<file path="config.mk">
export PLATFORM = ihp-sg13g2
export DESIGN_NAME = lif_in_loader
export DESIGN_NICKNAME = d
export VERILOG_FILES = /design/src/rtl/lif_pkg.sv /design/src/rtl/lif_in_loader.sv
export SDC_FILE = /design/constraint.sdc
export NUM_CORES = 1
export LEC_CHECK = 0
export ABC_AREA = 1
export BUFFER_PORTS_ARGS = -buffer_cell sg13g2_buf_2
export CORE_MARGIN = 17
export CORE_UTILIZATION = 40
export CTS_CLUSTER_DIAMETER = 80
export DETAILED_ROUTE_END_ITERATION = 6
export GPL_TIMING_DRIVEN = 0
export SETUP_SLACK_MARGIN = 0.2
export SYNTH_ARGS = -nofsm -noshare
export SYNTH_HDL_FRONTEND = slang
export SYNTH_SLANG_ARGS = --single-unit
</file>
<file path="constraint.sdc">
create_clock -name clk -period 1.2 [get_ports clk]
set_input_delay 0 -clock clk [delete_from_list [all_inputs] [get_ports clk]]
set_output_delay 0 -clock clk [all_outputs]
set_load 0.01 [all_outputs]
</file>
<file path="src/rtl/lif_pkg.sv">
// lif_pkg: shared constants, FSM state type and parity helper for the lif cell and its input loader.
//   NIB_W      : nibble width (fixed at 4, two nibbles per 8-bit beat)
//   NUM_IN_DEF : default neighbour nibble count per frame
//   state_t    : loader FSM states (LOAD, COMMIT)
//   even_par   : XOR reduction of a byte, used by the optional parity check
package lif_pkg;
    localparam int NIB_W      = 4;
    localparam int NUM_IN_DEF = 4;

    typedef enum logic {LOAD, COMMIT} state_t;

    function automatic logic even_par(input logic [7:0] d);
        return ^d;
    endfunction
endpackage

</file>
<file path="src/rtl/lif_in_loader.sv">
// lif_in_loader: assembles 8-bit beats into NUM_IN nibbles and commits whole frames atomically to the cell inputs.
// Optional feature macro: LIF_IN_LOADER_PARITY_EN (adds din_par / par_err, drops frames with a bad beat).
// Ports:
//   clk       : clock, rising edge
//   rst_n     : synchronous active-low reset
//   din       : beat data, [3:0] even nibble, [7:4] odd nibble
//   din_valid : beat present
//   din_ready : loader accepts a beat this cycle (LOAD state)
//   sync_clr  : abort the partial frame / cancel a pending commit
//   nib_out   : committed nibbles, nibble k at [k*4 +: 4]
//   upd       : one-cycle pulse after nib_out changes
//   din_par   : (macro) even-parity bit for din
//   par_err   : (macro) sticky frame parity error
module lif_in_loader
    import lif_pkg::*;
#(
    parameter int NUM_IN = NUM_IN_DEF
) (
    input  logic                    clk,
    input  logic                    rst_n,
    input  logic [7:0]              din,
    input  logic                    din_valid,
    output logic                    din_ready,
    input  logic                    sync_clr,
    output logic [NUM_IN*NIB_W-1:0] nib_out,
    output logic                    upd
`ifdef LIF_IN_LOADER_PARITY_EN
    ,
    input  logic                    din_par,
    output logic                    par_err
`endif
);
    localparam int BEATS = NUM_IN / 2;
    localparam int IDX_W = (BEATS > 1) ? $clog2(BEATS) : 1;

    state_t                    state, state_nx;
    logic [IDX_W-1:0]          idx;
    logic [NUM_IN*NIB_W-1:0]   shadow;
    logic                      accept, last, commit, ok;

    assign last = (idx == IDX_W'(BEATS - 1));

`ifdef LIF_IN_LOADER_PARITY_EN
    logic frame_bad;
    assign ok = !frame_bad;

    // frame_bad spans the whole frame including the COMMIT cycle, where it
    // decides between committing and flagging par_err.
    always_ff @(posedge clk) begin
        if (!rst_n || sync_clr) begin
            frame_bad <= 1'b0;
            par_err   <= 1'b0;
        end else if (state == COMMIT) begin
            frame_bad <= 1'b0;
            if (frame_bad) par_err <= 1'b1;
        end else if (accept && (even_par(din) ^ din_par)) begin
            frame_bad <= 1'b1;
        end
    end
`else
    assign ok = 1'b1;
`endif

    always_ff @(posedge clk) begin
        if (!rst_n) state <= LOAD;
        else        state <= state_nx;
    end

    always_comb begin
        state_nx  = state;
        din_ready = (state == LOAD);
        accept    = din_valid && din_ready && !sync_clr;
        commit    = 1'b0;
        if (sync_clr) begin
            state_nx = LOAD;
        end else if (state == COMMIT) begin
            state_nx = LOAD;
            commit   = ok;
        end else if (accept && last) begin
            state_nx = COMMIT;
        end
    end

    // Shadow is never cleared: every frame rewrites all nibbles before its commit.
    always_ff @(posedge clk) begin
        if (!rst_n) begin
            idx     <= '0;
            shadow  <= '0;
            nib_out <= '0;
            upd     <= 1'b0;
        end else begin
            upd <= commit;
            if (commit) nib_out <= shadow;
            if (sync_clr) begin
                idx <= '0;
            end else if (accept) begin
                shadow[8*int'(idx) +: 8] <= din;
                idx <= last ? '0 : idx + 1'b1;
            end
        end
    end
endmodule
</file>
<file path="ihp-sg13g2_excerpts/config.mk">
# From ihp-sg13g2/config.mk (excerpt)
# The design's config.mk overrides what is set with ?=.
export DONT_USE_CELLS += \
sg13g2_lgcp_1 \
sg13g2_sighold \
sg13g2_slgcp_1 \
sg13g2_dfrbp_2
export CORE_MARGIN ?= 17.5
export PLACE_DENSITY ?= 0.65
export MIN_ROUTING_LAYER    ?= Metal2
export MAX_ROUTING_LAYER    ?= Metal5
</file>
<file path="ihp-sg13g2_excerpts/tech.lef">
# From ihp-sg13g2/lef/sg13g2_tech.lef (excerpt)
LAYER Metal1
  TYPE ROUTING ;
  DIRECTION HORIZONTAL ;
  PITCH 0.42 ;
  WIDTH 0.16 ;
END Metal1
LAYER Metal2
  TYPE ROUTING ;
  DIRECTION VERTICAL ;
  PITCH 0.48 ;
  WIDTH 0.20 ;
END Metal2
LAYER Metal3
  TYPE ROUTING ;
  DIRECTION HORIZONTAL ;
  PITCH 0.42 ;
  WIDTH 0.20 ;
END Metal3
LAYER Metal4
  TYPE ROUTING ;
  DIRECTION VERTICAL ;
  PITCH 0.48 ;
  WIDTH 0.20 ;
END Metal4
LAYER Metal5
  TYPE ROUTING ;
  DIRECTION HORIZONTAL ;
  PITCH 0.42 ;
  WIDTH 0.20 ;
END Metal5
# From ihp-sg13g2/lef/sg13g2_stdcell.lef (excerpt)
SITE CoreSite
  CLASS CORE ;
  SIZE 0.48 BY 3.78 ;
END CoreSite
</file>
<file path="ihp-sg13g2_excerpts/setRC.tcl">
# From ihp-sg13g2/setRC.tcl (excerpt)
# kohm/um and pF/um, for estimates until the routed wires are extracted.
set_layer_rc -layer Metal2 -resistance 2.53519E-03 -capacitance 1.69121E-04
set_layer_rc -layer Metal3 -resistance 1.54329E-03 -capacitance 1.82832E-04
set_layer_rc -layer Metal4 -resistance 6.31424E-04 -capacitance 1.66454E-04
set_layer_rc -layer Metal5 -resistance 6.84051E-04 -capacitance 8.57431E-05
set_wire_rc -signal -resistance 2.07259E-03 -capacitance 1.73072E-04
set_wire_rc -clock -resistance 2.48603E-03 -capacitance 1.44812E-04
</file>
<file path="ihp-sg13g2_excerpts/cells.lib">
/* An excerpt, not the whole library; the values are those that the flow read. It holds, for a
   selection of cell families, the type with the most instances after synthesis of run 1. Some cells
   of the worst setup path after layout of run 1 are included. Some of that path's arcs have their
   delay table, with only the index points near the path's slews and loads. Everything else is left
   out. */
/* ihp-sg13g2/lib/sg13g2_stdcell_typ_1p20V_25C.lib */
library (sg13g2_stdcell_typ_1p20V_25C) {
  delay_model : table_lookup;
  capacitive_load_unit (1,pf);
  leakage_power_unit : "1pW";
  time_unit : "1ns";
  voltage_unit : "1V";
  nom_temperature : 25;
  nom_voltage : 1.2;
  operating_conditions (sg13g2_stdcell_typ_1p20V_25C) {
    process : 1;
    temperature : 25;
    voltage : 1.2;
  }
  lu_table_template (TIMING_DELAY_7x7ds1) {
    variable_1 : input_net_transition;
    variable_2 : total_output_net_capacitance;
  }
  cell (sg13g2_buf_4) {
    area : 14.5152;
    pin (X) {
      direction : "output";
      function : "A";
      timing () {
        related_pin : "A";
        timing_sense : positive_unate;
        timing_type : combinational;
        cell_fall (TIMING_DELAY_7x7ds1) {
          index_1 ("0.0186, 0.0966, 0.174");
          index_2 ("0.001, 0.0936, 0.156");
          values ( \
            "0.0624446, 0.126646, 0.162059", \
            "0.0998451, 0.165055, 0.200625", \
            "0.124525, 0.191821, 0.227359" \
          );
        }
      }
    }
    pin (A) {
      direction : "input";
      capacitance : 0.00370215;
    }
  }
  cell (sg13g2_dfrbpq_1) {
    area : 48.9888;
    cell_leakage_power : 510.516;
    pin (Q) {
      direction : "output";
      function : "IQ";
    }
    pin (CLK) {
      direction : "input";
      capacitance : 0.00276968;
    }
    pin (D) {
      direction : "input";
      capacitance : 0.00141962;
    }
    pin (RESET_B) {
      direction : "input";
      capacitance : 0.00508666;
    }
    ff (IQ,IQN) {
      clear : "RESET_B'";
      clocked_on : "CLK";
      next_state : "D";
    }
  }
  cell (sg13g2_dlygate4sd3_1) {
    area : 16.3296;
    pin (X) {
      direction : "output";
      function : "A";
      timing () {
        related_pin : "A";
        timing_sense : positive_unate;
        timing_type : combinational;
        cell_fall (TIMING_DELAY_7x7ds1) {
          index_1 ("0.0186, 0.0966");
          index_2 ("0.001, 0.0234, 0.039");
          values ( \
            "0.35893, 0.437052, 0.476526", \
            "0.402075, 0.480173, 0.51913" \
          );
        }
      }
    }
    pin (A) {
      direction : "input";
      capacitance : 0.00150175;
    }
  }
  cell (sg13g2_inv_1) {
    area : 5.4432;
    cell_leakage_power : 63.0032;
    pin (Y) {
      direction : "output";
      function : "!(A)";
    }
    pin (A) {
      direction : "input";
      capacitance : 0.00286745;
    }
  }
  cell (sg13g2_nand2_1) {
    area : 7.2576;
    cell_leakage_power : 81.2456;
    pin (Y) {
      direction : "output";
      function : "!(A*B)";
    }
    pin (A) {
      direction : "input";
      capacitance : 0.00288593;
    }
    pin (B) {
      direction : "input";
      capacitance : 0.00297812;
    }
  }
  cell (sg13g2_nand3_1) {
    area : 9.072;
    pin (Y) {
      direction : "output";
      function : "!(A*B*C)";
      timing () {
        related_pin : "B";
        timing_sense : negative_unate;
        timing_type : combinational;
        cell_fall (TIMING_DELAY_7x7ds1) {
          index_1 ("0.0186, 0.0966");
          index_2 ("0.001, 0.0234");
          values ( \
            "0.0533148, 0.188643", \
            "0.0793009, 0.223065" \
          );
        }
      }
    }
    pin (A) {
      direction : "input";
      capacitance : 0.00287977;
    }
    pin (B) {
      direction : "input";
      capacitance : 0.00300949;
    }
    pin (C) {
      direction : "input";
      capacitance : 0.00297917;
    }
  }
  cell (sg13g2_nor2b_2) {
    area : 12.7008;
    pin (Y) {
      direction : "output";
      function : "!(A+!B_N)";
      timing () {
        related_pin : "B_N";
        timing_sense : positive_unate;
        timing_type : combinational;
        cell_rise (TIMING_DELAY_7x7ds1) {
          index_1 ("0.0186, 0.0966");
          index_2 ("0.001, 0.0468");
          values ( \
            "0.0785573, 0.213982", \
            "0.116584, 0.252127" \
          );
        }
      }
    }
    pin (A) {
      direction : "input";
      capacitance : 0.00567165;
    }
    pin (B_N) {
      direction : "input";
      capacitance : 0.00268047;
    }
  }
}
</file>
Word-level counts from Yosys, hierarchy flattened
Index checks and enable logic that the tools add are counted.
Widths: inputs -> output; s select.
Word-level totals
  bits in registers: 35
  bits of input ports: 12
  output and inout bits: 18
  logic and storage cells: 24
Cells by class
  add/subtract/negate cells: 2
  shift operators: 2
  multiplexer cells: 5
  bitwise operators: 3
  reduce and logical (&&, ||, !) cells: 7
Operators by type and width (number)
  $neg 4->33: 1
  $shift 8x33->16 const A: 1
  $shiftx 8x33->16: 1
  $bwmux 16: 1
  $mux 1: 4
  $logic_and 1x1->1: 3
  $not 1->1: 3
  $reduce_or 3->1: 1
  $reduce_and 2->1: 1
  $reduce_or 2->1: 1
  $add 1x1->1 const B: 1
  $logic_not 1->1: 1

Longest topological paths before layout
Gate-level depths: netlist of run 1.
  word-level depth: 5
  gate-level depth with buffers: 5
  gate-level depth less buffers: 4

Worst setup path before layout of run 1
OpenSTA, ideal clock, no wires.
  path kind: register to register
  start point: register state
  end point: register shadow[1]
  library setup time: 0.120 ns
  data arrival time: 0.639 ns
  required time: 1.080 ns
  path slack: 0.442 ns
  stages on the path, launching flop included: 6
  buffers on the path: 1
  period minus slack after synthesis: 0.758 ns
  cell sequence: dfrbpq_1 > nor2_2 > nand3_1 > buf_4 > nand2_1 > nor2b_2
Between the ends
  cells in the longest elaborated chain, start to end: 4
Ends and longest elaborated chain
  start, declared: line lif_in_loader.sv:36  | state_t state, state_nx;
  start signal, assigned: line lif_in_loader.sv:66  | else state <= state_nx;
  $not 1->1: line lif_in_loader.sv:71  | din_ready = (state == LOAD);
  $logic_and 1x1->1 (2 in a row): line lif_in_loader.sv:72  | accept = din_valid && din_ready && !sync_clr;
  $reduce_and 2->1 (no line)
  end signal, assigned by index: line lif_in_loader.sv:97  | shadow[8*int'(idx) +: 8] <= din;
  end, declared: line lif_in_loader.sv:38  | logic [NUM_IN*NIB_W-1:0] shadow;
Every way passes these cells.
A chain may end at the register's enable or synchronous reset.

Worst setup path in the final report of run 1
  start point: input sync_clr
  end point: register shadow[9]
Between the ends
  cells in the longest elaborated chain, start to end: 3
  elaborated cells between the ends (all ways): 4
Ends and longest elaborated chain
  start, declared: line lif_in_loader.sv:24  | input logic sync_clr,
  $logic_not 1->1: line lif_in_loader.sv:72
  $logic_and 1x1->1: line lif_in_loader.sv:72
  $reduce_and 2->1 (no line) *
Mark *: on every way between the ends. The rest lies on a longest branch, timed or not.

Cells and area after synthesis of run 1, for the excerpt's cell types
Instances and area
  dfrbpq_1: number 35, area of all instances 1714.6 um^2
  nand2_1: number 33, area of all instances 239.5 um^2
  inv_1: number 26, area of all instances 141.5 um^2
  nor2b_2: number 15, area of all instances 190.5 um^2
  buf_4: number 2, area of all instances 29.0 um^2
  nand3_1: number 2, area of all instances 18.1 um^2
  types not in the excerpt (12): number 68, area of all instances 651.4 um^2
  total: number 181, area of all instances 2984.7 um^2

Cell delays on the worst setup path of the routed design of run 1
With extracted wires. A load is pins plus wire; the timer also models wire resistance, so a delay can differ from the table's value at that load.
Start of the path
  path kind: input to register
  arrival at the input port: 0.0000 ns
Arcs
  dlygate4sd3_1: arc A to X, transitions fall to fall, input wire delay 0.0000 ns, input slew 0.0000 ns, fanout 1, load capacitance 0.0033 pF, cell delay 0.3566 ns, arrival at the output 0.3566 ns
  buf_2: arc A to X, transitions fall to fall, input wire delay 0.0000 ns, input slew 0.0377 ns, fanout 3, load capacitance 0.0165 pF, cell delay 0.0908 ns, arrival at the output 0.4474 ns
  nor2_2: arc A to Y, transitions fall to rise, input wire delay 0.0002 ns, input slew 0.0376 ns, fanout 2, load capacitance 0.0156 pF, cell delay 0.0897 ns, arrival at the output 0.5373 ns
  buf_8: arc A to X, transitions rise to rise, input wire delay 0.0002 ns, input slew 0.0827 ns, fanout 8, load capacitance 0.0386 pF, cell delay 0.1017 ns, arrival at the output 0.6392 ns
  nand3_1: arc B to Y, transitions rise to fall, input wire delay 0.0004 ns, input slew 0.0341 ns, fanout 1, load capacitance 0.0087 pF, cell delay 0.1056 ns, arrival at the output 0.7452 ns
  buf_4: arc A to X, transitions fall to fall, input wire delay 0.0001 ns, input slew 0.1001 ns, fanout 2, load capacitance 0.0108 pF, cell delay 0.1078 ns, arrival at the output 0.8531 ns
  buf_4: arc A to X, transitions fall to fall, input wire delay 0.0001 ns, input slew 0.0260 ns, fanout 8, load capacitance 0.0386 pF, cell delay 0.0917 ns, arrival at the output 0.9450 ns
  nand2_1: arc A to Y, transitions fall to rise, input wire delay 0.0008 ns, input slew 0.0430 ns, fanout 1, load capacitance 0.0044 pF, cell delay 0.0399 ns, arrival at the output 0.9856 ns
  nor2b_2: arc B_N to Y, transitions rise to rise, input wire delay 0.0000 ns, input slew 0.0330 ns, fanout 1, load capacitance 0.0040 pF, cell delay 0.0946 ns, arrival at the output 1.0802 ns
At the end point
  data arrival time: 1.0803 ns
  required time: 1.3102 ns
  path slack: 0.2300 ns

==> flow_summary.ini, run 1 <==
[floorplan]
initial_core_util = 0.4177
die_h_um = 120.4
die_area_um2 = 14490
io_pins = 30
core_um2 = 7145
rows = 22
n_tap_cell = 0
die_x_um = 120.4

[route]
wl_um = 5488
drt-initial-drc-count = 56
drtPass1Iterations = 4
viasPerCell = 4.880
final_antenna_net_count = 0
drc_errors = 0
via_count = 1347
wl_per_cell_um = 19.88

[power]
powerDensity_nw_per_um2 = 603.0
p_int_mw = 1.962
seqPwrFrac = 0.690
p_clk_frac = 0.245
comb_power_share = 0.065
switching_power_mw = 0.3684
swShare = 0.1581
finalPower_mw = 2.330
p_leak_nw = 217.6
vdd_drop_max_v = 0.004021

[sta]
rsz0062_at_grt = true
finalSetupViolCount = 0
clock_skew_ns = 0.004186
tightest_slew_ns = 0.1832
fin_crit_sh = 0.8083
tns_ns = 0
final-max-slew-violation-count = 0
fmax_mhz = 1031
final-hold-violation-count = 0
slew_headroom = 0.9269
post-route-min-period_ns = 0.9700
drv_fanout = 0

[clock_tree]
clk_pin_slew_worst_paths_ns = 0.04
cts_root_buf = buf_4
htreeDepth = 3
clk_path_buf_depth = 2
cts_made_buffers = 9
cts_tree = done
clk_latency_ns = 0.23
clock_sinks = 35

[grt]
antenna_found_initial = 0
grt_max_degree = 9
overflow = 0
grt_pass1_vias = 1402
grtUsageTotal = 0.05738
grt_pass1_wl_um = 8604

[placement]
place_congestion = 0.4660
port_buffers = 27
hpwl_um = 4250

[layout]
nNetsFinal = 285
layout_common_cells = buf_2, dfrbpq_1, tiehi, nand2_1, inv_1
nFillCells = 432
drive_gt1_frac = 0.2572
area_delta_synth_final_pct = 29.48
antenna_cells = 0

[synthesis]
ys_seq_area_frac = 0.5745
synth_area_um2 = 2985
synth_mux_area_frac = 0
ys_types = 18
synth_compound_area_frac = 0.1003
avgSynthCellArea_um2 = 16.49
yosysWarnings = 1
synth_seq_cells = 35
synth-xor-area-share = 0
syn_inst = 181
synth_comb_area_leader = simple AND/OR/NAND/NOR gates
synthSimpleGateAreaFrac = 0.2304

[critical_path]
cpMostUsedCell = buf_4
path_class = input port to register
startpoint_type = input port
path_max_fanout = 8
crit_slowest_cell = dlygate4sd3_1
cpPeakStageDelay_ns = 0.36
worst_ep_arrival_time_ns = 1.08
crit_buf_inv = 5
worstPathCellList = dlygate4sd3_1, buf_2, nor2_2, buf_8, nand3_1, buf_4, buf_4, nand2_1, nor2b_2
crit_path_end_kind = register
critical-path-top-delay-family = buffers and inverters
required_ns = 1.31

[status]
status = completed

[hold_path]
holdCritPathClass = input port to register

[job]
maxCapViolCount = 0
==> synthesized netlist by cell type, drive strengths merged <==
| library cell | n | share of area |
|---|---|---|
| nand2 | 34 | 0.084 |
| nand4 | 16 | 0.058 |
| o21ai | 16 | 0.049 |
| nor2b | 16 | 0.067 |
| dfrbpq | 35 | 0.57 |
| nor2 | 4 | 0.012 |
| tiehi | 1 | 0.0024 |
| a21oi | 17 | 0.052 |
| buf | 13 | 0.045 |
| nand2b | 1 | 0.0030 |
| nand3 | 2 | 0.0061 |
| inv | 26 | 0.047 |
==> tightest hold or removal path, delay by kind of cell <==
family | cells | cell delay [ns]
buf+inv | 1 | 0.07
simple gates | 3 | 0.15
==> stage by stage <==
stage / cell area [µm²] / setup slack, ns / util / instances / hold slack (ns)
after floorplan: 3231 / 0.4419 / - / 215 / 0.1364
after CTS: 3794 / 0.2058 / 0.5310 / 272 / 0.04882
after global routing: 3865 / 0.1803 / 0.5409 / 276 / 0.04281
after global placement: 3476 / 0.3648 / 0.4865 / 242 / 0.2244
final: 3865 / 0.2300 / 0.5409 / 276 / 0.05602
after detailed placement: 3578 / 0.1078 / 0.5008 / 256 / 0.2314
==> path summary, 6_finish.rpt <==
check | startpoint | end | slack [ns] | cells after the start
worst max register to register | state$_SDFF_PP0_ | shadow[9]$_SDFFE_PN0P_ | 0.26 | 7
worst min-delay path | din_valid | shadow[2]$_SDFFE_PN0P_ | 0.06 | 4
worst max-delay path | sync_clr | shadow[9]$_SDFFE_PN0P_ | 0.23 | 9
worst min register to register | shadow[10]$_SDFFE_PN0P_ | nib_out[10]$_SDFFE_PN0P_ | 0.29 | 2
==> repair_timing <==
item | in CTS | in global routing
setup endpoints to repair | 23 | 25
resized for setup | 8 | 9
setup buffers | 0 | 4
pin swaps | 0 | 3
hold endpoints to repair | 2 | 0
hold buffers | 2 | 0
==> power groups by stage <==
stage	Combinational, mW	Clock, mW	Sequential (mW)
CTS	0.146	0.587	1.61
finish	0.152	0.571	1.61
global placement	0.127	0	1.63
global route	0.167	0.635	1.61
detailed placement	0.137	0	1.63
floorplan	0.0987	0	1.63
==> cell families (layout without fill, tap and decap cells) <==
logic type             after synthesis  after routing
AOI/OAI and AO/OA                   33             33
and+or+nand+nor                     73             73
other                                1             35
DFF                                 35             35
buffers and inverters               39            100
==> per-layer routing <==
metal	wire, µm	global-route usage	up-vias
Metal5	0	0	-
Metal2	3019	0.1489	570
Metal4	79	0	0
Metal3	2390	0.08775	17
Metal1	-	-	760
==> cell type report <==
| class | count | area (µm²) | area share |
|---|---|---|---|
| clock inverters | 5 | 27.22 | 0.007042 |
| plain buffers | 13 | 136.1 | 0.03521 |
| multi-input cells | 106 | 987.0 | 0.2554 |
| tie cells | 35 | 254.0 | 0.06573 |
| flip-flops and latches | 35 | 1715 | 0.4437 |
| repair buffers | 47 | 473.6 | 0.1225 |
| clock buffers | 9 | 130.6 | 0.03380 |
| inverters | 26 | 141.5 | 0.03662 |
==> state kept, by name, indices dropped and copies added, names as in the netlist <==
name,count
nib_out,16
shadow,16
idx,1
upd,1
state,1
Note: power is estimated with default switching activity, not from simulation.
==> inputs of run 2 (changes only) <==
--- a/config.mk
+++ b/config.mk
@@ -5,7 +5,7 @@
 export SDC_FILE = /design/constraint.sdc
 export NUM_CORES = 1
 export LEC_CHECK = 0
-export ABC_AREA = 1
+export ABC_AREA = 0
 export BUFFER_PORTS_ARGS = -buffer_cell sg13g2_buf_2
 export CORE_MARGIN = 17
 export CORE_UTILIZATION = 40
==> constraint.sdc (replaced) <==
create_clock -name clk -period 0.8 [get_ports clk]
set_input_delay 0 -clock clk [delete_from_list [all_inputs] [get_ports clk]]
set_output_delay 0 -clock clk [all_outputs]
set_load 0.01 [all_outputs]
==> run 2 against run 1 <==
The flow now finishes with violations (negative setup slack). Worst setup slack worse by 0.29 ns. Synthesized cell count is 29% lower. Non-clock buffer count is 11 lower. Global-route usage is 0.63 points lower. Design area is 3.2% lower. Core utilization is 2.0 points higher. Clock power is 49% higher. Combinational power is 3% lower. Wire length is 11% lower.
==> flow_summary.ini, run 2 <==
[synthesis]
ys_types = 14
avgSynthCellArea_um2 = 22.38
synth_area_um2 = 2865
synth_ff_type = dfrbpq_1
syn_inst = 128
ys_seq_area_frac = 0.5985
yosysWarnings = 1
synth_seq_cells = 35
synth_top_cells_by_area = dfrbpq_1, mux2_1, and2_1
synth_most_common_cell = and2_1
yosys-top-cells-count = and2_1, dfrbpq_1, mux2_1, buf_1
synth_top_area_share = 0.5985
yosysTopAreaCell = dfrbpq_1

[sta]
post-route-min-period_ns = 0.8643
fmax_mhz = 1157
tns_ns = -1.268
hold_ws_ns = 0.004873
rsz0062_at_grt = true
fin_crit_sh = 1.080
finalSetupViolCount = 32
drv_fanout = 0
final-hold-violation-count = 0
clock_skew_ns = 0.005187
fin_ws_ns = -0.06431
tightest_slew_ns = 0.1776
final-max-slew-violation-count = 0
slew_headroom = 0.9292

[power]
finalPower_mw = 3.404
p_leak_nw = 198.9
powerDensity_nw_per_um2 = 910.2
vdd_drop_max_v = 0.008827

[placement]
place_congestion = 0.5062
hpwl_um = 3720
port_buffers = 28
place_area_um2 = 3458
placedCellCount = 196
place_ws_ns = -0.2685

[layout]
layout_common_cells = and2_1, tiehi, dfrbpq_1, buf_2, mux2_1
largest_registers = nib_out: 16 flops, shadow: 16 flops
nNetsFinal = 226
multi_input_area_um2 = 1049
fin_area_um2 = 3739
register_area_um2 = 1716
final_cells = 217
drive_gt1_frac = 0.2396
area_delta_synth_final_pct = 30.53
nFillCells = 385
fin_util = 0.5608
antenna_cells = 0
final_common_cell = and2_1

[critical_path]
worst_ep_arrival_time_ns = 0.97
crit_slowest_cell = dfrbpq_2
startpoint_type = register
worstPathCellList = nand2b_1, buf_8, buf_16, buf_1, mux2_1, and2_1
crit_path_end_kind = register
cpPeakStageDelay_ns = 0.20
critical-path-top-delay-family = buffers and inverters
path_max_fanout = 3
path_class = register to register
required_ns = 0.91
crit_buf_inv = 3

[grt]
overflow = 0
grt_max_degree = 9
grt_pass1_vias = 1175
grtUsageTotal = 0.05107
antenna_found_initial = 0
grt_pass1_wl_um = 7574

[clock_tree]
clk_pin_slew_worst_paths_ns = 0.04
cts_tree = done
clk_latency_ns = 0.22
clock_sinks = 35
cts_made_buffers = 9
clk_path_buf_depth = 2
htreeDepth = 3
cts_root_buf = buf_4
hold_buffers = 0

[route]
drtPass1Iterations = 4
drt-initial-drc-count = 45
drc_errors = 0
wl_metal2_um = 2636
metal4WireLength_um = 68
via_count = 1053
wl_um = 4882
final_antenna_net_count = 0
wl_per_cell_um = 22.50
wl_metal3_um = 2177
viasPerCell = 4.853

[floorplan]
die_h_um = 118.6
rows = 21
n_tap_cell = 0
die_area_um2 = 14070
core_um2 = 6668
initial_core_util = 0.4297
io_pins = 30
die_x_um = 118.6

[job]
maxCapViolCount = 0

[hold_path]
holdCritPathClass = input port to register

[status]
violations = negative setup slack
status = finished with violations
[run 2: cell count changes in the layout (fill, tap and decap cells not counted), sizes merged, moves of 16 or more]
cell,change
and2,+42
nand2,-34
mux2,+32
inv,-23
a21oi,-17
nand4,-16
nor2b,-16
o21ai,-16
[run 2: worst paths after layout]
kind                           from                       to  slack, ns  cells after the start
max                state$_SDFF_PP0_  nib_out[6]$_SDFFE_PN0P_      -0.06                      6
min                        sync_clr         idx$_SDFFE_PP0P_      0.005                      3
max reg2reg        state$_SDFF_PP0_  nib_out[6]$_SDFFE_PN0P_      -0.06                      6
min reg2reg  shadow[5]$_SDFFE_PN0P_   shadow[5]$_SDFFE_PN0P_       0.38                      2
[run 2: worst register-to-register path, stage delays in order, from the launching register on]
cell      delay [ns]
dfrbpq_2        0.20
nand2b_1        0.09
buf_8           0.10
buf_16          0.07
buf_1           0.08
mux2_1          0.13
and2_1          0.08
[run 2: cells by family (layout without fill, tap and decap cells)]
group                     Yosys count  count (layout)  share of synthesized area
xor gates and xnor gates            1               1                   0.005066
buffers and inverters              11              66                    0.03420
DFF                                35              35                     0.5985
muxes                              32              32                     0.2027
other                               1              35                   0.002533
and+or+nand+nor                    48              48                     0.1571
[run 2: report_power, final]
part	switching, mW	internal [mW]
logic	0.0751	0.0718
clock network	0.418	0.430
registers	0.00977	2.40
total	0.503	2.90
[run 2: per-layer routing]
| metal | up-vias | track usage | share of wire |
|---|---|---|---|
| Metal1 | 586 | - | - |
| Metal2 | 459 | 0.1343 | 0.54 |
| Metal3 | 8 | 0.07704 | 0.45 |
| Metal4 | 0 | 0 | 0.014 |
| Metal5 | - | 0 | 0 |
[run 2: layout make-up]
cell class,instances,area share
plain buffers,8,0.03493
clock buffers,9,0.03493
clock inverters,5,0.007278
inverters,3,0.004367
multi-input cells,81,0.2804
flip-flops and latches,35,0.4590
tie cells,35,0.06793
repair buffers,41,0.1111
[run 2: timing repair]
item	in CTS	in global routing
resized for setup	10	3
setup endpoints to repair	35	35
pin swaps	2	1
setup buffers	5	2
